File: src/rtl/poly_eval_scheduler_pkg.sv
// -----------------------------------------------------------------------------
// poly_sched_pkg
//   Shared definitions for the polynomial datapath scheduler:
//   - state_t     : scheduler FSM states (load phase, compute phase, response)
//   - SEL_*       : datapath ALU operand select codes
//   - ALU_*       : datapath ALU operation codes
//   - OFF_*       : bit offsets of the 8-bit fields inside a packed job bundle
//   - op_field()  : extracts one 8-bit field from a packed job bundle
// -----------------------------------------------------------------------------
package poly_sched_pkg;

    localparam int DATA_W = 8;
    localparam int OPND_W = 32;

    typedef enum logic [3:0] {
        IDLE   = 4'd0,
        LOAD_A = 4'd1,
        LOAD_B = 4'd2,
        LOAD_C = 4'd3,
        LOAD_X = 4'd4,
        CYC0   = 4'd5,
        CYC1   = 4'd6,
        CYC2   = 4'd7,
        CYC3   = 4'd8,
        CYC4   = 4'd9,
        RESP   = 4'd10
    } state_t;

    // ALU operand select codes understood by the datapath
    localparam logic [1:0] SEL_A = 2'b00;
    localparam logic [1:0] SEL_B = 2'b01;
    localparam logic [1:0] SEL_C = 2'b10;
    localparam logic [1:0] SEL_X = 2'b11;

    // ALU operation codes
    localparam logic ALU_ADD = 1'b0;
    localparam logic ALU_MUL = 1'b1;

    // Job bundle packing: {x[31:24], C[23:16], B[15:8], A[7:0]}
    localparam int OFF_A = 0;
    localparam int OFF_B = 8;
    localparam int OFF_C = 16;
    localparam int OFF_X = 24;

    function automatic logic [DATA_W-1:0] op_field(input logic [OPND_W-1:0] ops,
                                                   input int              off);
        return ops[off +: DATA_W];
    endfunction

endpackage

File: src/rtl/poly_eval_scheduler_if.sv
// -----------------------------------------------------------------------------
// poly_eval_scheduler_if
//   Bundles every bus the scheduler talks over:
//   - two job request channels (req0_*, req1_*), 32-bit packed operands
//   - one result response channel (resp_*), 8-bit data plus requester id
//   - the control/observation lines of the shared polynomial datapath (dp_*)
//
//   Handshake rule used on every channel: a transfer happens on a rising clock
//   edge where valid and ready are both high. The source keeps valid high and
//   its payload stable until that edge; ready may depend combinationally on
//   valid; after the transfer the source may drop valid or present new data.
//
//   Modports:
//   - slave  : the scheduler's view (accepts jobs, produces responses,
//              drives the datapath controls, reads the datapath result)
//   - master : the surrounding system's view (requesters, consumer, datapath)
// -----------------------------------------------------------------------------
interface poly_eval_scheduler_if;

    // request channel 0
    logic        req0_valid;
    logic [31:0] req0_operands;
    logic        req0_ready;

    // request channel 1
    logic        req1_valid;
    logic [31:0] req1_operands;
    logic        req1_ready;

    // response channel
    logic        resp_valid;
    logic        resp_id;
    logic [7:0]  resp_data;
    logic        resp_ready;

    // datapath control and observation
    logic [7:0]  dp_data_in;
    logic        dp_ld_a;
    logic        dp_ld_b;
    logic        dp_ld_c;
    logic        dp_ld_x;
    logic        dp_ld_r;
    logic        dp_ld_alu_out;
    logic [1:0]  dp_alu_select_a;
    logic [1:0]  dp_alu_select_b;
    logic        dp_alu_op;
    logic [7:0]  dp_result;

    modport slave (
        input  req0_valid, req0_operands,
        output req0_ready,
        input  req1_valid, req1_operands,
        output req1_ready,
        output resp_valid, resp_id, resp_data,
        input  resp_ready,
        output dp_data_in, dp_ld_a, dp_ld_b, dp_ld_c, dp_ld_x, dp_ld_r,
        output dp_ld_alu_out, dp_alu_select_a, dp_alu_select_b, dp_alu_op,
        input  dp_result
    );

    modport master (
        output req0_valid, req0_operands,
        input  req0_ready,
        output req1_valid, req1_operands,
        input  req1_ready,
        input  resp_valid, resp_id, resp_data,
        output resp_ready,
        input  dp_data_in, dp_ld_a, dp_ld_b, dp_ld_c, dp_ld_x, dp_ld_r,
        input  dp_ld_alu_out, dp_alu_select_a, dp_alu_select_b, dp_alu_op,
        output dp_result
    );

endinterface

File: src/rtl/poly_eval_scheduler_rr_arbiter_2.sv
// -----------------------------------------------------------------------------
// rr_arbiter_2
//   Two-way arbiter with a one-bit round-robin pointer.
//   Ports:
//   - clk, reset : clock, synchronous active-high reset (pointer -> req0)
//   - valid[1:0] : request lines, bit N = requester N
//   - enable     : grants are only produced while high
//   - advance    : a grant was consumed this cycle; pointer moves away from
//                  the requester that was just served
//   - grant[1:0] : one-hot grant (or zero), combinational
//   Parameter FIXED_PRIORITY: 0 = pointer breaks ties, 1 = req0 wins ties.
// -----------------------------------------------------------------------------
module rr_arbiter_2 #(
    parameter int FIXED_PRIORITY = 0
) (
    input  logic       clk,
    input  logic       reset,
    input  logic [1:0] valid,
    input  logic       enable,
    input  logic       advance,
    output logic [1:0] grant
);

    // ptr == 0 means requester 0 is favoured on a tie
    logic ptr;

    always_comb begin
        grant = 2'b00;
        if (enable) begin
            case (valid)
                2'b01:   grant = 2'b01;
                2'b10:   grant = 2'b10;
                2'b11:   grant = ((FIXED_PRIORITY != 0) || !ptr) ? 2'b01 : 2'b10;
                default: grant = 2'b00;
            endcase
        end
    end

    // After serving requester 0 favour requester 1, and vice versa.
    always_ff @(posedge clk) begin
        if (reset) begin
            ptr <= 1'b0;
        end else if (advance) begin
            ptr <= grant[0];
        end
    end

endmodule

File: src/rtl/poly_eval_scheduler.sv
// -----------------------------------------------------------------------------
// poly_eval_scheduler
//   Shares one external polynomial datapath between two requesters. An
//   accepted job (packed {x, C, B, A}) is loaded into the datapath over four
//   cycles, then a five-step compute sequence produces
//   R = A*x^2 + B*x + C (mod 256), which is returned with the requester id.
//   Accept at cycle T gives resp_valid at T+10.
//
//   Ports:
//   - clk, reset : clock, synchronous active-high reset (job in flight dropped)
//   - bus        : slave modport of poly_eval_scheduler_if (requests,
//                  response, datapath controls and datapath result)
//   - busy       : high in every state except IDLE
//   - jobs_done  : completed response handshakes, wraps at 2^CNT_W
//   - dbg_state  : current FSM state, for observation
//
//   Parameters:
//   - FIXED_PRIORITY : 0 = round-robin, 1 = req0 wins ties
//   - CNT_W          : width of jobs_done
// -----------------------------------------------------------------------------
module poly_eval_scheduler
    import poly_sched_pkg::*;
#(
    parameter int FIXED_PRIORITY = 0,
    parameter int CNT_W          = 16
) (
    input  logic                clk,
    input  logic                reset,
    poly_eval_scheduler_if.slave bus,
    output logic                busy,
    output logic [CNT_W-1:0]    jobs_done,
    output state_t              dbg_state
);

    state_t              state;
    state_t              state_next;
    logic [OPND_W-1:0]   ops_q;
    logic                id_q;
    logic [1:0]          grant;
    logic                accept0;
    logic                accept1;
    logic                accept;
    logic                resp_fire;

    // ------------------------------------------------------------------
    // Arbitration: grants exist only in IDLE, so ready is never raised
    // while a job is in flight and at most one ready is high at a time.
    // ------------------------------------------------------------------
    rr_arbiter_2 #(
        .FIXED_PRIORITY (FIXED_PRIORITY)
    ) u_arb (
        .clk     (clk),
        .reset   (reset),
        .valid   ({bus.req1_valid, bus.req0_valid}),
        .enable  (state == IDLE),
        .advance (accept),
        .grant   (grant)
    );

    assign bus.req0_ready = (state == IDLE) && grant[0];
    assign bus.req1_ready = (state == IDLE) && grant[1];

    assign accept0   = bus.req0_valid && bus.req0_ready;
    assign accept1   = bus.req1_valid && bus.req1_ready;
    assign accept    = accept0 || accept1;
    assign resp_fire = (state == RESP) && bus.resp_ready;

    assign busy      = (state != IDLE);
    assign dbg_state = state;

    // ------------------------------------------------------------------
    // State register
    // ------------------------------------------------------------------
    always_ff @(posedge clk) begin
        if (reset) begin
            state <= IDLE;
        end else begin
            state <= state_next;
        end
    end

    // ------------------------------------------------------------------
    // Job capture: the bundle is held here for the whole load phase so the
    // requester is free to move on as soon as it is accepted.
    // ------------------------------------------------------------------
    always_ff @(posedge clk) begin
        if (reset) begin
            ops_q <= '0;
            id_q  <= 1'b0;
        end else if (accept) begin
            ops_q <= accept1 ? bus.req1_operands : bus.req0_operands;
            id_q  <= accept1;
        end
    end

    // ------------------------------------------------------------------
    // Completed-job counter, counts response handshakes only
    // ------------------------------------------------------------------
    always_ff @(posedge clk) begin
        if (reset) begin
            jobs_done <= '0;
        end else if (resp_fire) begin
            jobs_done <= jobs_done + 1'b1;
        end
    end

    // ------------------------------------------------------------------
    // Next-state logic
    // ------------------------------------------------------------------
    always_comb begin
        state_next = state;
        case (state)
            IDLE:    if (accept) state_next = LOAD_A;
            LOAD_A:  state_next = LOAD_B;
            LOAD_B:  state_next = LOAD_C;
            LOAD_C:  state_next = LOAD_X;
            LOAD_X:  state_next = CYC0;
            CYC0:    state_next = CYC1;
            CYC1:    state_next = CYC2;
            CYC2:    state_next = CYC3;
            CYC3:    state_next = CYC4;
            CYC4:    state_next = RESP;
            RESP:    if (bus.resp_ready) state_next = IDLE;
            default: state_next = IDLE;
        endcase
    end

    // ------------------------------------------------------------------
    // Per-state datapath controls and response outputs.
    // Compute sequence (Horner-like, all 8-bit truncating in the datapath):
    //   CYC0: A <= X*A      (A*x)
    //   CYC1: A <= X*A      (A*x^2)
    //   CYC2: B <= X*B      (B*x)
    //   CYC3: B <= A+B      (A*x^2 + B*x)
    //   CYC4: R <= B+C
    // ------------------------------------------------------------------
    always_comb begin
        bus.dp_data_in      = '0;
        bus.dp_ld_a         = 1'b0;
        bus.dp_ld_b         = 1'b0;
        bus.dp_ld_c         = 1'b0;
        bus.dp_ld_x         = 1'b0;
        bus.dp_ld_r         = 1'b0;
        bus.dp_ld_alu_out   = 1'b0;
        bus.dp_alu_select_a = SEL_A;
        bus.dp_alu_select_b = SEL_A;
        bus.dp_alu_op       = ALU_ADD;
        bus.resp_valid      = 1'b0;
        bus.resp_id         = 1'b0;
        bus.resp_data       = '0;
        case (state)
            LOAD_A: begin
                bus.dp_ld_a    = 1'b1;
                bus.dp_data_in = op_field(ops_q, OFF_A);
            end
            LOAD_B: begin
                bus.dp_ld_b    = 1'b1;
                bus.dp_data_in = op_field(ops_q, OFF_B);
            end
            LOAD_C: begin
                bus.dp_ld_c    = 1'b1;
                bus.dp_data_in = op_field(ops_q, OFF_C);
            end
            LOAD_X: begin
                bus.dp_ld_x    = 1'b1;
                bus.dp_data_in = op_field(ops_q, OFF_X);
            end
            CYC0, CYC1: begin
                bus.dp_ld_alu_out   = 1'b1;
                bus.dp_ld_a         = 1'b1;
                bus.dp_alu_select_a = SEL_X;
                bus.dp_alu_select_b = SEL_A;
                bus.dp_alu_op       = ALU_MUL;
            end
            CYC2: begin
                bus.dp_ld_alu_out   = 1'b1;
                bus.dp_ld_b         = 1'b1;
                bus.dp_alu_select_a = SEL_X;
                bus.dp_alu_select_b = SEL_B;
                bus.dp_alu_op       = ALU_MUL;
            end
            CYC3: begin
                bus.dp_ld_alu_out   = 1'b1;
                bus.dp_ld_b         = 1'b1;
                bus.dp_alu_select_a = SEL_A;
                bus.dp_alu_select_b = SEL_B;
                bus.dp_alu_op       = ALU_ADD;
            end
            CYC4: begin
                bus.dp_ld_r         = 1'b1;
                bus.dp_alu_select_a = SEL_B;
                bus.dp_alu_select_b = SEL_C;
                bus.dp_alu_op       = ALU_ADD;
            end
            RESP: begin
                // The datapath result register is untouched while waiting
                // here, so the response stays stable under backpressure.
                bus.resp_valid = 1'b1;
                bus.resp_id    = id_q;
                bus.resp_data  = bus.dp_result;
            end
            default: ;
        endcase
    end

endmodule

File: src/flat_wrapper.sv
// flat-port wrapper written by rule: the top's interface ports become plain ports
module poly_eval_scheduler_flat import poly_sched_pkg::*;
#(
    parameter int FIXED_PRIORITY = 0,
    parameter int CNT_W          = 16
)
  (clk, reset, busy, jobs_done, dbg_state, bus_req0_valid, bus_req0_operands, bus_req0_ready, bus_req1_valid, bus_req1_operands, bus_req1_ready, bus_resp_valid, bus_resp_id, bus_resp_data, bus_resp_ready, bus_dp_data_in, bus_dp_ld_a, bus_dp_ld_b, bus_dp_ld_c, bus_dp_ld_x, bus_dp_ld_r, bus_dp_ld_alu_out, bus_dp_alu_select_a, bus_dp_alu_select_b, bus_dp_alu_op, bus_dp_result);
  poly_eval_scheduler_if bus_i ();
  input  logic clk;
  input  logic reset;
  output logic busy;
  output logic [CNT_W-1:0] jobs_done;
  output state_t dbg_state;
  input wire logic [$bits(bus_i.req0_valid)-1:0] bus_req0_valid;
  input wire logic [$bits(bus_i.req0_operands)-1:0] bus_req0_operands;
  output wire logic [$bits(bus_i.req0_ready)-1:0] bus_req0_ready;
  input wire logic [$bits(bus_i.req1_valid)-1:0] bus_req1_valid;
  input wire logic [$bits(bus_i.req1_operands)-1:0] bus_req1_operands;
  output wire logic [$bits(bus_i.req1_ready)-1:0] bus_req1_ready;
  output wire logic [$bits(bus_i.resp_valid)-1:0] bus_resp_valid;
  output wire logic [$bits(bus_i.resp_id)-1:0] bus_resp_id;
  output wire logic [$bits(bus_i.resp_data)-1:0] bus_resp_data;
  input wire logic [$bits(bus_i.resp_ready)-1:0] bus_resp_ready;
  output wire logic [$bits(bus_i.dp_data_in)-1:0] bus_dp_data_in;
  output wire logic [$bits(bus_i.dp_ld_a)-1:0] bus_dp_ld_a;
  output wire logic [$bits(bus_i.dp_ld_b)-1:0] bus_dp_ld_b;
  output wire logic [$bits(bus_i.dp_ld_c)-1:0] bus_dp_ld_c;
  output wire logic [$bits(bus_i.dp_ld_x)-1:0] bus_dp_ld_x;
  output wire logic [$bits(bus_i.dp_ld_r)-1:0] bus_dp_ld_r;
  output wire logic [$bits(bus_i.dp_ld_alu_out)-1:0] bus_dp_ld_alu_out;
  output wire logic [$bits(bus_i.dp_alu_select_a)-1:0] bus_dp_alu_select_a;
  output wire logic [$bits(bus_i.dp_alu_select_b)-1:0] bus_dp_alu_select_b;
  output wire logic [$bits(bus_i.dp_alu_op)-1:0] bus_dp_alu_op;
  input wire logic [$bits(bus_i.dp_result)-1:0] bus_dp_result;
  assign bus_i.req0_valid = bus_req0_valid;
  assign bus_i.req0_operands = bus_req0_operands;
  assign bus_req0_ready = bus_i.req0_ready;
  assign bus_i.req1_valid = bus_req1_valid;
  assign bus_i.req1_operands = bus_req1_operands;
  assign bus_req1_ready = bus_i.req1_ready;
  assign bus_resp_valid = bus_i.resp_valid;
  assign bus_resp_id = bus_i.resp_id;
  assign bus_resp_data = bus_i.resp_data;
  assign bus_i.resp_ready = bus_resp_ready;
  assign bus_dp_data_in = bus_i.dp_data_in;
  assign bus_dp_ld_a = bus_i.dp_ld_a;
  assign bus_dp_ld_b = bus_i.dp_ld_b;
  assign bus_dp_ld_c = bus_i.dp_ld_c;
  assign bus_dp_ld_x = bus_i.dp_ld_x;
  assign bus_dp_ld_r = bus_i.dp_ld_r;
  assign bus_dp_ld_alu_out = bus_i.dp_ld_alu_out;
  assign bus_dp_alu_select_a = bus_i.dp_alu_select_a;
  assign bus_dp_alu_select_b = bus_i.dp_alu_select_b;
  assign bus_dp_alu_op = bus_i.dp_alu_op;
  assign bus_i.dp_result = bus_dp_result;
  poly_eval_scheduler #(.FIXED_PRIORITY(FIXED_PRIORITY), .CNT_W(CNT_W)) u_core (.clk(clk), .reset(reset), .bus(bus_i), .busy(busy), .jobs_done(jobs_done), .dbg_state(dbg_state));
endmodule
File: config.mk
export PLATFORM = ihp-sg13g2
export DESIGN_NAME = poly_eval_scheduler_flat
export DESIGN_NICKNAME = d
export VERILOG_FILES = /design/src/rtl/poly_eval_scheduler_pkg.sv /design/src/rtl/poly_eval_scheduler_if.sv /design/src/rtl/poly_eval_scheduler_rr_arbiter_2.sv /design/src/rtl/poly_eval_scheduler.sv /design/src/flat_wrapper.sv
export SDC_FILE = /design/constraint.sdc
export NUM_CORES = 1
export LEC_CHECK = 0
export BUFFER_PORTS_ARGS = -buffer_cell sg13g2_buf_2
export CORE_MARGIN = 22
export CORE_UTILIZATION = 50
export DETAILED_ROUTE_END_ITERATION = 8
export GPL_TIMING_DRIVEN = 0
export PLACE_DENSITY_LB_ADDON = 0.1
export SYNTH_ARGS = -nofsm -noshare
export SYNTH_HDL_FRONTEND = slang
export SYNTH_SLANG_ARGS = --single-unit
File: constraint.sdc
create_clock -name clk -period 1.6 [get_ports clk]
set_input_delay 0 -clock clk [delete_from_list [all_inputs] [get_ports clk]]
set_output_delay 0 -clock clk [all_outputs]
set_load 0.03 [all_outputs]
File: ihp-sg13g2_excerpts/config.mk
# Excerpt of ihp-sg13g2/config.mk
# The design's config.mk overrides what is set with ?=.
export DONT_USE_CELLS += \
sg13g2_lgcp_1 \
sg13g2_sighold \
sg13g2_slgcp_1 \
sg13g2_dfrbp_2
export IO_PLACER_V ?= Metal2
export IO_PLACER_H ?= Metal3
export CORE_MARGIN ?= 17.5
export PLACE_DENSITY ?= 0.65
export MIN_ROUTING_LAYER    ?= Metal2
export MAX_ROUTING_LAYER    ?= Metal5
File: ihp-sg13g2_excerpts/tech.lef
# Excerpt of ihp-sg13g2/lef/sg13g2_tech.lef
LAYER Metal2
  TYPE ROUTING ;
  DIRECTION VERTICAL ;
  PITCH 0.48 ;
  WIDTH 0.20 ;
END Metal2
LAYER Metal3
  TYPE ROUTING ;
  DIRECTION HORIZONTAL ;
  PITCH 0.42 ;
  WIDTH 0.20 ;
END Metal3
LAYER Metal4
  TYPE ROUTING ;
  DIRECTION VERTICAL ;
  PITCH 0.48 ;
  WIDTH 0.20 ;
END Metal4
LAYER Metal5
  TYPE ROUTING ;
  DIRECTION HORIZONTAL ;
  PITCH 0.42 ;
  WIDTH 0.20 ;
END Metal5
# Excerpt of ihp-sg13g2/lef/sg13g2_stdcell.lef
SITE CoreSite
  CLASS CORE ;
  SIZE 0.48 BY 3.78 ;
END CoreSite
File: ihp-sg13g2_excerpts/setRC.tcl
# Excerpt of ihp-sg13g2/setRC.tcl
# Resistance in kohm and capacitance in pF, per um of wire. Final timing uses extracted values instead.
set_layer_rc -layer Metal2 -resistance 2.53519E-03 -capacitance 1.69121E-04
set_layer_rc -layer Metal3 -resistance 1.54329E-03 -capacitance 1.82832E-04
set_layer_rc -layer Metal4 -resistance 6.31424E-04 -capacitance 1.66454E-04
set_layer_rc -layer Metal5 -resistance 6.84051E-04 -capacitance 8.57431E-05
set_wire_rc -signal -resistance 2.07259E-03 -capacitance 1.73072E-04
set_wire_rc -clock -resistance 2.48603E-03 -capacitance 1.44812E-04
File: ihp-sg13g2_excerpts/cells.lib
/* An excerpt, not the whole library; the values are those that the flow read. Cells: for some kinds
   of gate, the type with the most total area after synthesis of run 1. It also covers part of the
   worst setup path after layout of run 1. Delay tables are given for some arcs of that path, cut to
   the rows and columns near its slews and loads. The other tables are samples, cut to their first
   index points. Everything else is left out. */
/* ihp-sg13g2/lib/sg13g2_stdcell_typ_1p20V_25C.lib */
library (sg13g2_stdcell_typ_1p20V_25C) {
  delay_model : table_lookup;
  capacitive_load_unit (1,pf);
  leakage_power_unit : "1pW";
  time_unit : "1ns";
  voltage_unit : "1V";
  nom_temperature : 25;
  nom_voltage : 1.2;
  operating_conditions (sg13g2_stdcell_typ_1p20V_25C) {
    process : 1;
    temperature : 25;
    voltage : 1.2;
  }
  power_lut_template (POWER_7x7ds1) {
    variable_1 : input_transition_time;
    variable_2 : total_output_net_capacitance;
  }
  lu_table_template (TIMING_DELAY_7x7ds1) {
    variable_1 : input_net_transition;
    variable_2 : total_output_net_capacitance;
  }
  power_lut_template (passive_POWER_7x1ds1) {
    variable_1 : input_transition_time;
  }
  cell (sg13g2_a22oi_1) {
    area : 10.8486;
    cell_leakage_power : 138.865;
    pin (Y) {
      direction : "output";
      function : "!((A1*A2)+(B1*B2))";
    }
    pin (A1) {
      direction : "input";
      capacitance : 0.00310361;
      rise_capacitance : 0.00308057;
      fall_capacitance : 0.00312665;
    }
    pin (A2) {
      direction : "input";
      capacitance : 0.00309569;
      rise_capacitance : 0.00314706;
      fall_capacitance : 0.00304433;
    }
    pin (B1) {
      direction : "input";
      capacitance : 0.00303787;
      rise_capacitance : 0.00317505;
      fall_capacitance : 0.0029007;
    }
    pin (B2) {
      direction : "input";
      capacitance : 0.00301539;
      rise_capacitance : 0.00307879;
      fall_capacitance : 0.002952;
    }
  }
  cell (sg13g2_and3_1) {
    area : 12.7008;
    pin (X) {
      direction : "output";
      function : "(A*B*C)";
      timing () {
        related_pin : "B";
        timing_sense : positive_unate;
        timing_type : combinational;
        cell_rise (TIMING_DELAY_7x7ds1) {
          index_1 ("0.0186, 0.0966, 0.174");
          index_2 ("0.001, 0.0234, 0.039");
          values ( \
            "0.0991048, 0.174572, 0.218677", \
            "0.129781, 0.205969, 0.250111", \
            "0.152556, 0.230409, 0.27465" \
          );
        }
      }
    }
    pin (A) {
      direction : "input";
      capacitance : 0.00253572;
      rise_capacitance : 0.0025286;
      fall_capacitance : 0.00254283;
    }
    pin (B) {
      direction : "input";
      capacitance : 0.00251441;
      rise_capacitance : 0.00255653;
      fall_capacitance : 0.00247229;
    }
    pin (C) {
      direction : "input";
      capacitance : 0.00252248;
      rise_capacitance : 0.00257661;
      fall_capacitance : 0.00246835;
    }
  }
  cell (sg13g2_buf_1) {
    area : 7.2576;
    pin (X) {
      direction : "output";
      function : "A";
      timing () {
        related_pin : "A";
        timing_sense : positive_unate;
        timing_type : combinational;
        cell_rise (TIMING_DELAY_7x7ds1) {
          index_1 ("0.0186, 0.0966, 0.174");
          index_2 ("0.001, 0.0234, 0.039, 0.0648, 0.108");
          values ( \
            "0.0497009, 0.115315, 0.158891, 0.230819, 0.350969", \
            "0.0829743, 0.149228, 0.192875, 0.26469, 0.385024", \
            "0.103788, 0.170779, 0.214343, 0.286279, 0.406452" \
          );
        }
      }
    }
    pin (A) {
      direction : "input";
      capacitance : 0.00226339;
      rise_capacitance : 0.00229273;
      fall_capacitance : 0.00223405;
    }
  }
  cell (sg13g2_buf_2) {
    area : 9.072;
    pin (X) {
      direction : "output";
      function : "A";
      timing () {
        related_pin : "A";
        timing_sense : positive_unate;
        timing_type : combinational;
        cell_rise (TIMING_DELAY_7x7ds1) {
          index_1 ("0.0966, 0.174");
          index_2 ("0.001, 0.0468");
          values ( \
            "0.0935084, 0.164723", \
            "0.117733, 0.190429" \
          );
        }
      }
    }
    pin (A) {
      direction : "input";
      capacitance : 0.00261926;
      rise_capacitance : 0.002663;
      fall_capacitance : 0.00257552;
    }
  }
  cell (sg13g2_buf_4) {
    area : 14.5152;
    pin (X) {
      direction : "output";
      function : "A";
      timing () {
        related_pin : "A";
        timing_sense : positive_unate;
        timing_type : combinational;
        cell_fall (TIMING_DELAY_7x7ds1) {
          index_1 ("0.0186, 0.0966");
          index_2 ("0.001, 0.0936");
          values ( \
            "0.0624446, 0.126646", \
            "0.0998451, 0.165055" \
          );
        }
      }
    }
    pin (A) {
      direction : "input";
      capacitance : 0.00370215;
      rise_capacitance : 0.0038592;
      fall_capacitance : 0.00354511;
    }
  }
  cell (sg13g2_dfrbpq_1) {
    area : 48.9888;
    cell_leakage_power : 510.516;
    pin (Q) {
      direction : "output";
      function : "IQ";
      timing () {
        related_pin : "CLK";
        timing_sense : non_unate;
        timing_type : rising_edge;
        cell_fall (TIMING_DELAY_7x7ds1) {
          index_1 ("0.0186, 0.0966");
          index_2 ("0.001, 0.0234, 0.039");
          values ( \
            "0.154285, 0.209118, 0.243731", \
            "0.191894, 0.246853, 0.281603" \
          );
        }
      }
    }
    pin (CLK) {
      direction : "input";
      capacitance : 0.00276968;
      rise_capacitance : 0.00296935;
      fall_capacitance : 0.00253673;
      internal_power () {
        rise_power (passive_POWER_7x1ds1) {
          index_1 ("0.0186, 0.0966");
          values ( \
            "0.0110468, 0.0106605" \
          );
        }
      }
    }
    pin (D) {
      direction : "input";
      capacitance : 0.00141962;
      rise_capacitance : 0.00140953;
      fall_capacitance : 0.00142972;
    }
    pin (RESET_B) {
      direction : "input";
      capacitance : 0.00508666;
      rise_capacitance : 0.00509659;
      fall_capacitance : 0.00507838;
    }
    ff (IQ,IQN) {
      clear : "RESET_B'";
      clocked_on : "CLK";
      next_state : "D";
    }
  }
  cell (sg13g2_mux2_1) {
    area : 18.144;
    cell_leakage_power : 246.339;
    pin (X) {
      direction : "output";
      function : "(!S*A0)+(S*A1)";
    }
    pin (A0) {
      direction : "input";
      capacitance : 0.00278055;
      rise_capacitance : 0.00282301;
      fall_capacitance : 0.00273808;
    }
    pin (A1) {
      direction : "input";
      capacitance : 0.00288461;
      rise_capacitance : 0.0029269;
      fall_capacitance : 0.00284232;
    }
    pin (S) {
      direction : "input";
      capacitance : 0.00505031;
      rise_capacitance : 0.00509659;
      fall_capacitance : 0.00500403;
    }
  }
  cell (sg13g2_nand2_1) {
    area : 7.2576;
    cell_leakage_power : 81.2456;
    pin (Y) {
      direction : "output";
      function : "!(A*B)";
      timing () {
        related_pin : "B";
        timing_sense : negative_unate;
        timing_type : combinational;
        cell_fall (TIMING_DELAY_7x7ds1) {
          index_1 ("0.174, 0.3294, 0.6408");
          index_2 ("0.001, 0.0234, 0.039");
          values ( \
            "0.0739712, 0.196359, 0.264002", \
            "0.0923331, 0.247586, 0.323694", \
            "0.116725, 0.327295, 0.421046" \
          );
        }
      }
      internal_power () {
        related_pin : "B";
        rise_power (POWER_7x7ds1) {
          index_1 ("0.0186, 0.0966");
          index_2 ("0.001, 0.0234, 0.039");
          values ( \
            "0.00191815, 0.00206323, 0.00203896", \
            "0.00176814, 0.00192937, 0.00193448" \
          );
        }
      }
    }
    pin (A) {
      direction : "input";
      capacitance : 0.00288593;
      rise_capacitance : 0.00292764;
      fall_capacitance : 0.00284422;
    }
    pin (B) {
      direction : "input";
      capacitance : 0.00297812;
      rise_capacitance : 0.00309603;
      fall_capacitance : 0.0028602;
    }
  }
  cell (sg13g2_nor4_2) {
    area : 21.7728;
    pin (Y) {
      direction : "output";
      function : "!(A+B+C+D)";
      timing () {
        related_pin : "A";
        timing_sense : negative_unate;
        timing_type : combinational;
        cell_rise (TIMING_DELAY_7x7ds1) {
          index_1 ("0.0186, 0.0966, 0.174");
          index_2 ("0.001, 0.0468");
          values ( \
            "0.111204, 0.386114", \
            "0.13666, 0.41212", \
            "0.153314, 0.431654" \
          );
        }
      }
    }
    pin (A) {
      direction : "input";
      capacitance : 0.00575888;
      rise_capacitance : 0.00569235;
      fall_capacitance : 0.0058254;
    }
    pin (B) {
      direction : "input";
      capacitance : 0.00571716;
      rise_capacitance : 0.00569981;
      fall_capacitance : 0.0057345;
    }
    pin (C) {
      direction : "input";
      capacitance : 0.00567206;
      rise_capacitance : 0.00570015;
      fall_capacitance : 0.00564397;
    }
    pin (D) {
      direction : "input";
      capacitance : 0.00553397;
      rise_capacitance : 0.00571868;
      fall_capacitance : 0.00534926;
    }
  }
}
# Word level (Yosys, flattened, before mapping)
# Index checks and enable logic that the tools add are counted.
op_classes:
  n_reduce_logical: 14
  n_addsub: 1
  mux: 20
  eq_ne: 15
op_table:
  columns: ["op", "n"]
  rows:
  - ["$pmux 4 s11", 1]
  - ["$mux 32", 1]
  - ["$pmux 8 s4", 1]
  - ["$add 16x1->16 const B", 1]
  - ["$eq 4x3->1 const B", 4]
  - ["$eq 4x4->1 const B", 3]
  - ["$mux 1", 9]
  - ["$reduce_or 3->1", 3]
  - ["$eq 4x2->1 const B", 2]
  - ["$mux 4", 2]
  - ["$mux 8", 1]
  - ["$pmux 2 s2", 2]
  - ["$pmux 2 s3", 1]
  - ["$logic_and 1x1->1", 5]
  - ["$eq 2x2->1 const B", 2]
  - ["$eq 4x1->1 const B", 1]
  - ["$logic_not 4->1", 1]
  - ["$mux 2", 2]
  - ["$reduce_bool 4->1", 1]
  - ["$reduce_or 4->1", 1]
  - ["$eq 2x1->1 const B", 1]
  - ["$ne 2x1->1 const B", 1]
  - ["$ne 2x2->1 const B", 1]
  - ["$reduce_and 2->1", 1]
  - ["other kinds (2)", 2]
totals:
  word_cells: 55
  ff_bits: 54

# Longest topological paths before layout
# Gate-level depths: netlist of run 1.
logic_depth:
  word_depth: 8
  ltp_mapped: 7
  ltp_nobuf: 5

# By module
# From an unflattened synthesis of run 1, not the netlist that was laid out.
hier_totals:
  cells_unflattened: 397
  area_unflattened_um2: 6016.2
modules_own_cells:
  columns: ["module", "cells_per_inst", "area_per_inst_um2", "instances", "seq_area_each_um2"]
  rows:
  - ["poly_eval_scheduler", 387, 5885.6, 1, 2596.4]
  - ["rr_arbiter_2", 10, 130.6, 1, 49.0]

# Worst setup path before layout of run 1
# No wires, ideal clock.
synth_timing:
  kind: "reg-to-reg"
  start: "reg u_core.state[0], in the netlist u_core.dbg_state[0]"
  end: "reg u_core.ops_q[10]"
  path_slack_ns: 0.149
  setup_ns: 0.118
  arrival_ns: 1.333
  stages_incl_launch_ff: 8
  path_cell_list: "dfrbpq_1 -> buf_4 -> nor4_2 -> inv_2 -> nor4_2 -> buf_8 -> a22oi_1 -> nand2_1"
synth_between:
  elab_chain_len: 5
  word_cells_on_any_way: 8
  cone_classes: "mux: 2; reduce/logical: 6"
synth_lines:
  columns: ["element", "line_no", "source"]
  rows:
  - ["start, declared", "poly_eval_scheduler.sv:35", "state_t state;"]
  - ["start signal, assigned", "poly_eval_scheduler.sv:78", "state <= state_next;"]
  - ["$logic_not 4->1 *", "poly_eval_scheduler.sv:55, poly_eval_scheduler.sv:60, poly_eval_scheduler.sv:61", null]
  - ["$mux 2", "poly_eval_scheduler_rr_arbiter_2.sv:29", "if (enable) begin"]
  - ["$logic_and 1x1->1 (on tied branches)", "poly_eval_scheduler.sv:61, poly_eval_scheduler.sv:60", null]
  - ["$logic_and 1x1->1 (on tied branches)", "poly_eval_scheduler.sv:64, poly_eval_scheduler.sv:63", null]
  - ["$mux 32 / $logic_or 1x1->1 (equally long branches)", "poly_eval_scheduler.sv:91, poly_eval_scheduler.sv:65", null]
  - ["end signal, assigned", "poly_eval_scheduler.sv:91", "ops_q <= accept1 ? bus.req1_operands : bus.req0_operands;"]
  - ["end, declared", "poly_eval_scheduler.sv:37", "logic [OPND_W-1:0] ops_q;"]
# Every way passes the cells marked *; elsewhere a longest branch is shown, timed or not.
# A chain may end at the register's enable or synchronous reset.

# Final worst setup path of run 1
layout_timing:
  start: "reg u_core.state[1], in the netlist u_core.dbg_state[1]"
  end: "reg u_core.ops_q[17]"
# The elaborated chain is that of the path after synthesis.

# The excerpt's cells in the synthesized netlist of run 1
synth_cells_by_type:
  columns: ["cell", "n", "area_um2"]
  rows:
  - ["dfrbpq_1", 54, 2645.4]
  - ["nand2_1", 80, 580.6]
  - ["a22oi_1", 41, 444.8]
  - ["mux2_1", 13, 235.9]
  - ["buf_1", 17, 123.4]
  - ["and3_1", 4, 50.8]
  - ["nor4_2", 2, 43.5]
  - ["buf_4", 2, 29.0]
  - ["buf_2", 3, 27.2]
  - ["other types (22)", 128, 1230.2]
  - ["total", 344, 5410.8]

# Worst setup path after layout of run 1, arc by arc
# Loads are pin plus wire capacitance. Wire resistance can move a delay away from a plain table lookup.
layout_launch:
  kind: "reg-to-reg"
  launch_clock_arrival_ns: 0.2301
layout_path_arcs:
  columns: ["cell", "pins", "edge_in_out", "input_wire_delay_ns", "input_slew_ns", "output_load_pF", "arc_delay_ns"]
  rows:
  - ["dfrbpq_1", "CLK to Q", "rise to fall", 0.0000, 0.0491, 0.0094, 0.1896]
  - ["buf_4", "A to X", "fall to fall", 0.0001, 0.0376, 0.0400, 0.0986]
  - ["nor4_2", "A to Y", "fall to rise", 0.0002, 0.0442, 0.0059, 0.1489]
  - ["buf_2", "A to X", "rise to rise", 0.0000, 0.1143, 0.0255, 0.1372]
  - ["and3_1", "B to X", "rise to rise", 0.0003, 0.0636, 0.0040, 0.1268]
  - ["buf_1", "A to X", "rise to rise", 0.0000, 0.0355, 0.0341, 0.1519]
  - ["buf_1", "A to X", "rise to rise", 0.0011, 0.1444, 0.0140, 0.1345]
  - ["buf_1", "A to X", "rise to rise", 0.0000, 0.0673, 0.0428, 0.1897]
  - ["nand2_1", "B to Y", "rise to fall", 0.0010, 0.1793, 0.0098, 0.1230]
  - ["nand2_1", "A to Y", "fall to rise", 0.0002, 0.0829, 0.0066, 0.0604]
layout_capture:
  arrival_ns: 1.5938
  required_ns: 1.7090
  path_slack_ns: 0.1152

==> flow_summary.toml, run 1 <==
[detailed_routing]
wl_metal3_um = 7060
highest_layer = "Metal5"
antenna_left = 0
drt_first_pass_iters = 4
wl_metal4_um = 985
wl_um = 16400
vias = 3467
drt_iter0_drc = 192
route.detailed.drc = 0
wl_per_cell_um = 26.1
viasPerCell = 5.53
drt-metal2-wl_um = 8270

[setup_path]
start_kind = "flip-flop"
cp-end-kind = "flip-flop"
reg2reg_to = "u_core.ops_q[17]"
cp.required_ns = 1.71
crit_chain = "buf_4 > nor4_2 > buf_2 > and3_1 > buf_1 > buf_1 > buf_1 > nand2_1 > nand2_1"
cpMaxStageDelayCell = "dfrbpq_1"
r2r_slack_ns = 0.12
path_class = "reg2reg"
critical_path.most_common_cell = "buf_1"
arrival_ns = 1.59
worstRegToRegCells = 9
worstPathMaxFanout = 8
r2r_start = "u_core.dbg_state[1]"
worst_path_largest_cell_delay_ns = 0.19

[final_layout]
finish.utilization = 0.793
final_area_um2 = 8400
final_cells = 627
antennaDiodeCount = 0
area_growth_pct = 55.1
fill_cells = 439
drive_gt1_frac = 0.246
fin_nets = 704

[logic_synthesis]
yosysSeqAreaShare = 0.489
synth_flop_cell = "dfrbpq_1"
synthDistinctLibCells = 31
ys_seq_elements = 54
synth.most_common_cell = "nand2_1"
synth_comb_area_leader = "simple AND/OR/NAND/NOR gates"
synth_area_leaders = "dfrbpq_1 (49%), nand2_1 (11%), a22oi_1 (8.2%)"
ys_warn_count = 1
synth.avg_cell_area_um2 = 15.7
synthSimpleGateAreaFrac = 0.254
yosysTopAreaCell = "dfrbpq_1"
synth_compound_area_frac = 0.134
yosys.area.top_type_share = 0.489
synth_xor_area_frac = 0.0215
synthTopCellsByCount = "nand2_1 (80), dfrbpq_1 (54), a22oi_1 (41)"
syn_area_um2 = 5410
synthMuxAreaShare = 0.0436
syn-instance-count = 344

[sta]
fin_crit_sh = 0.928
setup_viol = 0
hold_viol = 0
tightest_slew_ns = 0.292
drv_slew = 0
slew_headroom = 0.883
drv_fanout = 0
finalCriticalPeriod_ns = 1.48
skew_ns = 0.00495
fmax_mhz = 674
worst_slack_ns = 0.115
grt_setup_unrepaired = "false"
fin_hold_ws_ns = 0.0469
setup-tns-final_ns = 0

[floorplanning]
initial_core_util = 0.511
die_w_um = 148
io_pins = 129
die_h_um = 148
die_area_um2 = 21900
num_tap_cells = 0
rows = 27
core_area_um2 = 10600

[run]
maxCapViolations = 0

[clock_tree]
root_buffer = "buf_4"
cts_sinks = 54
htree_levels = 3
numCtsBuffers = 9
clock_latency_ns = 0.23
tritoncts = "built"
clockBufferDepth = 2
clkSlewWorstSetupHoldPaths_ns = 0.05

[power]
p_leak_nw = 205
ir_drop_mv = 7.92
power.density_nw_per_um2 = 361
power_mw = 3.03

[hold_path]
min-delay-start = "bus_resp_ready"
hold_path_end = "u_core.jobs_done[0]"
min_path_type = "in2reg"
hold_path_depth = 4

[outcome]
status = "finished clean"

[grt]
antenna_found_initial = 0
grt_max_degree = 9
grt_first_pass_wirelength_um = 24500
overflow = 0
grt_pass1_vias = 3440
grt_use_total = 0.101

[placed_design]
dp_slack_ns = -0.0992
gp_congestion = 0.599
hpwl_um = 11500
place_area_um2 = 7100
portBuffers = 128
dpl.cell_count = 545
## worst max path at each step
stage	start	to	depth (start not counted)
after floorplan	u_core.dbg_state[0]	u_core.ops_q[10]	7
after global placement	u_core.dbg_state[0]	u_core.ops_q[20]	7
after detailed placement	u_core.dbg_state[0]	u_core.ops_q[17]	8
after CTS	u_core.dbg_state[1]	bus_resp_data[6]	9
after global routing	u_core.dbg_state[1]	bus_dp_data_in[2]	7
final	u_core.dbg_state[1]	u_core.ops_q[17]	9
## critical path: cells and delay by family (launching register included)
| family | cells | cell delay [ns] |
|---|---|---|
| buf+inv | 5 | 0.71 |
| simple gates | 4 | 0.46 |
| flops | 1 | 0.19 |
## layout make-up
| type | instances | area, um^2 | area share |
|---|---|---|---|
| flip-flops and latches | 54 | 2650 | 0.315 |
| multi-input cells | 254 | 2460 | 0.293 |
| repair buffers | 219 | 2450 | 0.292 |
| tie cells | 54 | 392 | 0.0467 |
| plain buffers | 25 | 250 | 0.0298 |
| clock buffers | 9 | 131 | 0.0156 |
| inverters | 10 | 56.2 | 0.00670 |
| clock inverters | 2 | 10.9 | 0.00130 |
## cells in the final DEF (no fill, tap or decap), types with 13 or more instances in the layout
cell type        n
a22oi_1         41
buf_2          134
nand2_1         80
nor2_1          20
mux2_1          13
o21ai_1         16
buf_1           37
tiehi           54
dlygate4sd3_1   66
dfrbpq_1        54
## registers in the layout, indices dropped and copies added (netlist names)
signal,cells
u_core.dbg_state,4
u_core.id_q,1
u_core.jobs_done,16
u_core.ops_q,32
u_core.u_arb.ptr,1
## routing by layer
metal | up-vias | track usage
Metal5 | - | 0
Metal3 | 158 | 0.151
Metal2 | 1552 | 0.261
Metal1 | 1746 | -
Metal4 | 11 | 0.00830
## repair_timing
action	in CTS	in global routing
hold buffers	66	0
endpoints found under the setup margin	26	26
pin swaps	1	2
hold endpoints to repair	34	0
resized for setup	1	4
setup buffers	2	3
cloned	0	0
## where the power goes
group / switching, mW / internal, mW
sequential: 0.0419 / 1.95
clock: 0.290 / 0.212
combinational: 0.267 / 0.272
total: 0.599 / 2.43
## cells by family (layout without fill, tap and decap cells)
| logic type | count (synthesis) | in the layout |
|---|---|---|
| AO/OA/AOI/OAI | 71 | 71 |
| XOR/XNOR | 8 | 8 |
| buffers and inverters | 35 | 265 |
| flip-flops | 54 | 54 |
| multiplexers | 13 | 13 |
| other | 1 | 54 |
| AND/OR/NAND/NOR | 162 | 162 |
Power figures use the tool's default switching activity.
==> run 2: changes to the inputs <==
Settings changed: RECOVER_POWER set to 25.
==> run 2 against run 1 <==
Compared with the run above: combinational power about the same; total power about the same; clock skew about the same.
==> flow_summary.toml, run 2 (synthesis results as in run 1) <==
[floorplanning]
num_tap_cells = 0
die_area_um2 = 21900
core_area_um2 = 10600
die_w_um = 148
die_h_um = 148
io_pins = 129
rows = 27
initial_core_util = 0.511

[placed_design]
hpwl_um = 11500
dpl.cell_count = 545
portBuffers = 128
place_area_um2 = 7100
gp_congestion = 0.599

[final_layout]
final_cells = 627
area_growth_pct = 54.4
drive_gt1_frac = 0.212
regMostFlops = "u_core.ops_q"
antennaDiodeCount = 0
final_common_cell = "buf_2"
fill_cells = 451
final_cell_mix = "buf_2 (113), nand2_1 (80), dlygate4sd3_1 (66)"
largest_reg_flops = 32
fin_nets = 704
final_area_um2 = 8360

[detailed_routing]
drt-metal2-wl_um = 8360
antenna_left = 0
wl_per_cell_um = 26.1
wl_metal3_um = 7100
drt_iter0_drc = 216
viasPerCell = 5.52
drt_first_pass_iters = 4
wl_metal4_um = 853
wl_um = 16400
route.detailed.drc = 0
vias = 3461

[power]
clock_power_share = 0.166
combPwrFrac = 0.177
seq_power_share = 0.657
power.density_nw_per_um2 = 363
ir_drop_mv = 7.98
p_leak_nw = 204
sw_frac_of_total = 0.198
p_sw_mw = 0.600
internal_power_mw = 2.43

[sta]
drv_slew = 0
grt_setup_unrepaired = "false"
setup-tns-final_ns = 0
setup_viol = 0
slew_headroom = 0.884
tightest_slew_ns = 0.292
fmax_mhz = 675
skew_ns = 0.00513
fin_crit_sh = 0.926
finalCriticalPeriod_ns = 1.48
hold_viol = 0
drv_fanout = 0

[setup_path]
arrival_ns = 1.59
critPathBufInv = 5
r2r_slack_ns = 0.12
critical_path.most_common_cell = "buf_1"
crit_chain = "buf_4 > nor4_2 > buf_2 > and3_1 > buf_1 > buf_1 > buf_1 > nand2_1 > nand2_1"
worstPathMaxFanout = 8
start_kind = "flip-flop"
cp-end-kind = "flip-flop"
crit_path_start = "u_core.dbg_state[1]"
cp.required_ns = 1.71
r2r_start = "u_core.dbg_state[1]"
crit_family = "buffers and inverters"
worst_path_largest_cell_delay_ns = 0.19
cpMaxStageDelayCell = "dfrbpq_1"
path_class = "reg2reg"

[clock_tree]
clockBufferDepth = 2
tritoncts = "built"
clkSlewWorstSetupHoldPaths_ns = 0.05
clock_latency_ns = 0.24
cts_sinks = 54
htree_levels = 3
numCtsBuffers = 9
root_buffer = "buf_4"

[grt]
antenna_found_initial = 0
grt_use_total = 0.101
grt_max_degree = 9
overflow = 0
grt_first_pass_wirelength_um = 24500
grt_pass1_vias = 3440

[hold_path]
min-delay-start = "bus_resp_ready"
min_path_type = "in2reg"

[outcome]
status = "finished clean"

[run]
maxCapViolations = 0
==> run 2: worst min-delay path: cells and delay by family <==
| kind | cells | cell delay [ns] |
|---|---|---|
| simple gates | 2 | 0.09 |
| buf+inv | 1 | 0.08 |
| xor+xnor | 1 | 0.07 |
==> run 2: metal layers <==
metal   vias to the layer above  part of all wire  track usage
Metal3                      138              0.43        0.151
Metal4                        7             0.052      0.00830
Metal1                     1746                 -            -
Metal5                        -            0.0027            0
Metal2                     1570              0.51        0.261
==> run 2: power by group through the flow <==
stage / Sequential, mW / Clock, mW / Combinational (mW)
final: 1.99 / 0.502 / 0.537
after global routing: 2.00 / 0.560 / 0.577
after global placement: 2.01 / 0 / 0.386
after floorplan: 2.00 / 0 / 0.240
after detailed placement: 2.02 / 0 / 0.407
after CTS: 1.99 / 0.514 / 0.512
==> run 2: layout make-up <==
cell class	instances	area [um^2]	area share
Tie cell	54	392	0.0469
Inverter	10	56.2	0.00673
Sequential cell	54	2650	0.317
Timing Repair Buffer	219	2410	0.289
Buffer	25	250	0.0300
Multi-Input combinational cell	254	2460	0.294
Clock inverter	2	10.9	0.00130
Clock buffer	9	131	0.0156
==> run 2: repair_timing <==
| item | CTS | global route |
|---|---|---|
| setup endpoints to repair | 26 | 26 |
| pin swaps | 1 | 2 |
| gates cloned | 0 | 0 |
| hold buffers | 66 | 0 |
| hold endpoints to repair | 34 | 0 |
| setup buffers | 2 | 3 |
| gates resized for setup | 1 | 4 |
==> run 2: path summary, 6_finish.rpt <==
check                              to  cells past startpoint
setup / recovery     u_core.ops_q[17]                      9
hold / removal    u_core.jobs_done[0]                      4
setup reg to reg     u_core.ops_q[17]                      9
hold reg to reg           u_core.id_q                      2
==> run 2: metrics by stage <==
step           setup WS [ns]  power [mW]  utilization  hold WS [ns]
4_1_cts               0.0435        3.01        0.790        0.0340
2_1_floorplan          0.149        2.24            -        0.0935
5_1_grt              0.00900        3.13        0.790        0.0465
6_report               0.119        3.03        0.790        0.0433
3_3_place_gp           0.114        2.40        0.658         0.157
3_5_place_dp         -0.0992        2.42        0.671         0.160
==> run 3: changes to the inputs <==
Settings changed: CORE_UTILIZATION 50 to 54.
Clock period 1.6 ns to 1.86 ns, I/O delays scaled along.
==> run 3 against run 2 <==
Compared with the run above: global-route usage rose by 1.0 points; die area fell by 5.2%; register-to-register slack improved by 0.02 ns; total power fell by 14%; count of clock-buffer cells in the layout did not move; sequential share of layout area rose by 0.25 points; combinational power fell by 14%; hold slack got worse by 0.027 ns; cell count fell by 0.80%; flip-flop and latch count did not move; critical endpoint is now u_core.ops_q[0]; largest power group unchanged.
==> flow_summary.toml, run 3 (synthesis results as in run 1) <==
[floorplanning]
core_area_um2 = 9810
num_tap_cells = 0
rows = 26
die_w_um = 144
die_area_um2 = 20800
die_h_um = 144
io_pins = 129
initial_core_util = 0.552

[setup_path]
worstPathMaxFanout = 8
reg2reg_to = "u_core.ops_q[0]"
cp-end-kind = "flip-flop"
worstRegToRegCells = 8
path_class = "reg2reg"
r2r_slack_ns = 0.14
r2r_start = "u_core.dbg_state[0]"
arrival_ns = 1.83
crit_end = "u_core.ops_q[0]"
start_kind = "flip-flop"
crit_path_start = "u_core.dbg_state[0]"
cp.required_ns = 1.97

[detailed_routing]
wl_um = 17300
antenna_left = 0
wl_per_cell_um = 27.7
vias = 3501
viasPerCell = 5.63
route.detailed.drc = 0
drt_first_pass_iters = 5
drt_iter0_drc = 276

[final_layout]
final_cell_mix = "buf_2 (111), nand2_1 (80), dlygate4sd3_1 (65)"
area_growth_pct = 53.2
largest_reg_flops = 32
final_area_um2 = 8290
fin_nets = 699
drive_gt1_frac = 0.206
final_cells = 622
regMostFlops = "u_core.ops_q"
antennaDiodeCount = 0
fill_cells = 355
finish.utilization = 0.845
final_common_cell = "buf_2"

[sta]
drv_fanout = 0
worst_slack_ns = 0.140
fin_crit_sh = 0.925
skew_ns = 0.00677
tightest_slew_ns = 0.313
fin_hold_ws_ns = 0.0161
slew_headroom = 0.875
fmax_mhz = 581
finalCriticalPeriod_ns = 1.72
hold_viol = 0
setup-tns-final_ns = 0
drv_slew = 0
grt_setup_unrepaired = "false"
setup_viol = 0

[grt]
metal3_usage = 0.162
use_metal2 = 0.299
grt_first_pass_wirelength_um = 25700
grt_use_total = 0.112
antenna_found_initial = 0
grt_max_degree = 9
overflow = 0
grt-busiest-layer = "Metal2"
metal4_usage = 0.00440
grt_pass1_vias = 3506

[clock_tree]
cts_sinks = 54
clkSlewWorstSetupHoldPaths_ns = 0.05
post_cts_resized = 0
htree_levels = 3
clock_latency_ns = 0.24
clockBufferDepth = 2
numCtsBuffers = 9
tritoncts = "built"
root_buffer = "buf_4"

[placed_design]
gp_congestion = 0.627
portBuffers = 128
dpl.cell_count = 545
dp_slack_ns = 0.166
hpwl_um = 11800
place_area_um2 = 7100

[power]
power.density_nw_per_um2 = 315
p_leak_nw = 167
power_mw = 2.61
ir_drop_mv = 4.02

[run]
maxCapViolations = 0

[outcome]
status = "finished clean"

[hold_path]
min_path_type = "in2reg"
==> run 3: power by group <==
group          switching [mW]  internal, mW  total [mW]
Sequential             0.0377          1.68        1.71
Combinational           0.234         0.228       0.463
Clock                   0.252         0.182       0.434
==> run 3: how the worst min path moves through the flow <==
stage | from | endpoint | slack (ns) | cells after the start
after global routing | bus_req0_valid | u_core.u_arb.ptr | 0.01 | 3
after global placement | bus_req0_operands[21] | u_core.ops_q[21] | 0.16 | 3
after CTS | bus_req0_valid | u_core.u_arb.ptr | 0.004 | 3
after detailed placement | bus_req0_operands[17] | u_core.ops_q[17] | 0.16 | 3
final | bus_req0_valid | u_core.u_arb.ptr | 0.02 | 3
after floorplan | bus_req0_operands[0] | u_core.ops_q[0] | 0.09 | 2
==> run 3: repair_timing <==
| item | in CTS | in global routing |
|---|---|---|
| setup buffers | 0 | 1 |
| hold buffers | 65 | 0 |
| endpoints found under the hold margin | 33 | 0 |
| setup endpoints to repair | 0 | 14 |
==> run 3: layout make-up <==
class,instances,area [um^2],area share
Clock buffer,9,131,0.0158
Sequential cell,54,2650,0.319
Tie cell,54,392,0.0473
Clock inverter,2,10.9,0.00131
Timing Repair Buffer,214,2360,0.284
Multi-Input combinational cell,254,2450,0.296
Inverter,10,54.4,0.00656
Buffer,25,250,0.0302
==> run 3: per-layer routing <==
metal / wire, um / vias to the layer above
Metal1: - / 1737
Metal2: 8810 / 1592
Metal3: 7240 / 172
Metal4: 1200 / 0
Metal5: 0 / -
==> run 3: critical path, stage by stage, from the launching register on <==
cell and delay [ns]:
dfrbpq_1 0.19, buf_4 0.10, nor4_2 0.30, inv_1 0.19, nor4_2 0.20, buf_8 0.13, a22oi_1 0.06, nand2_1 0.06
dlygate4sd3_1 0.37
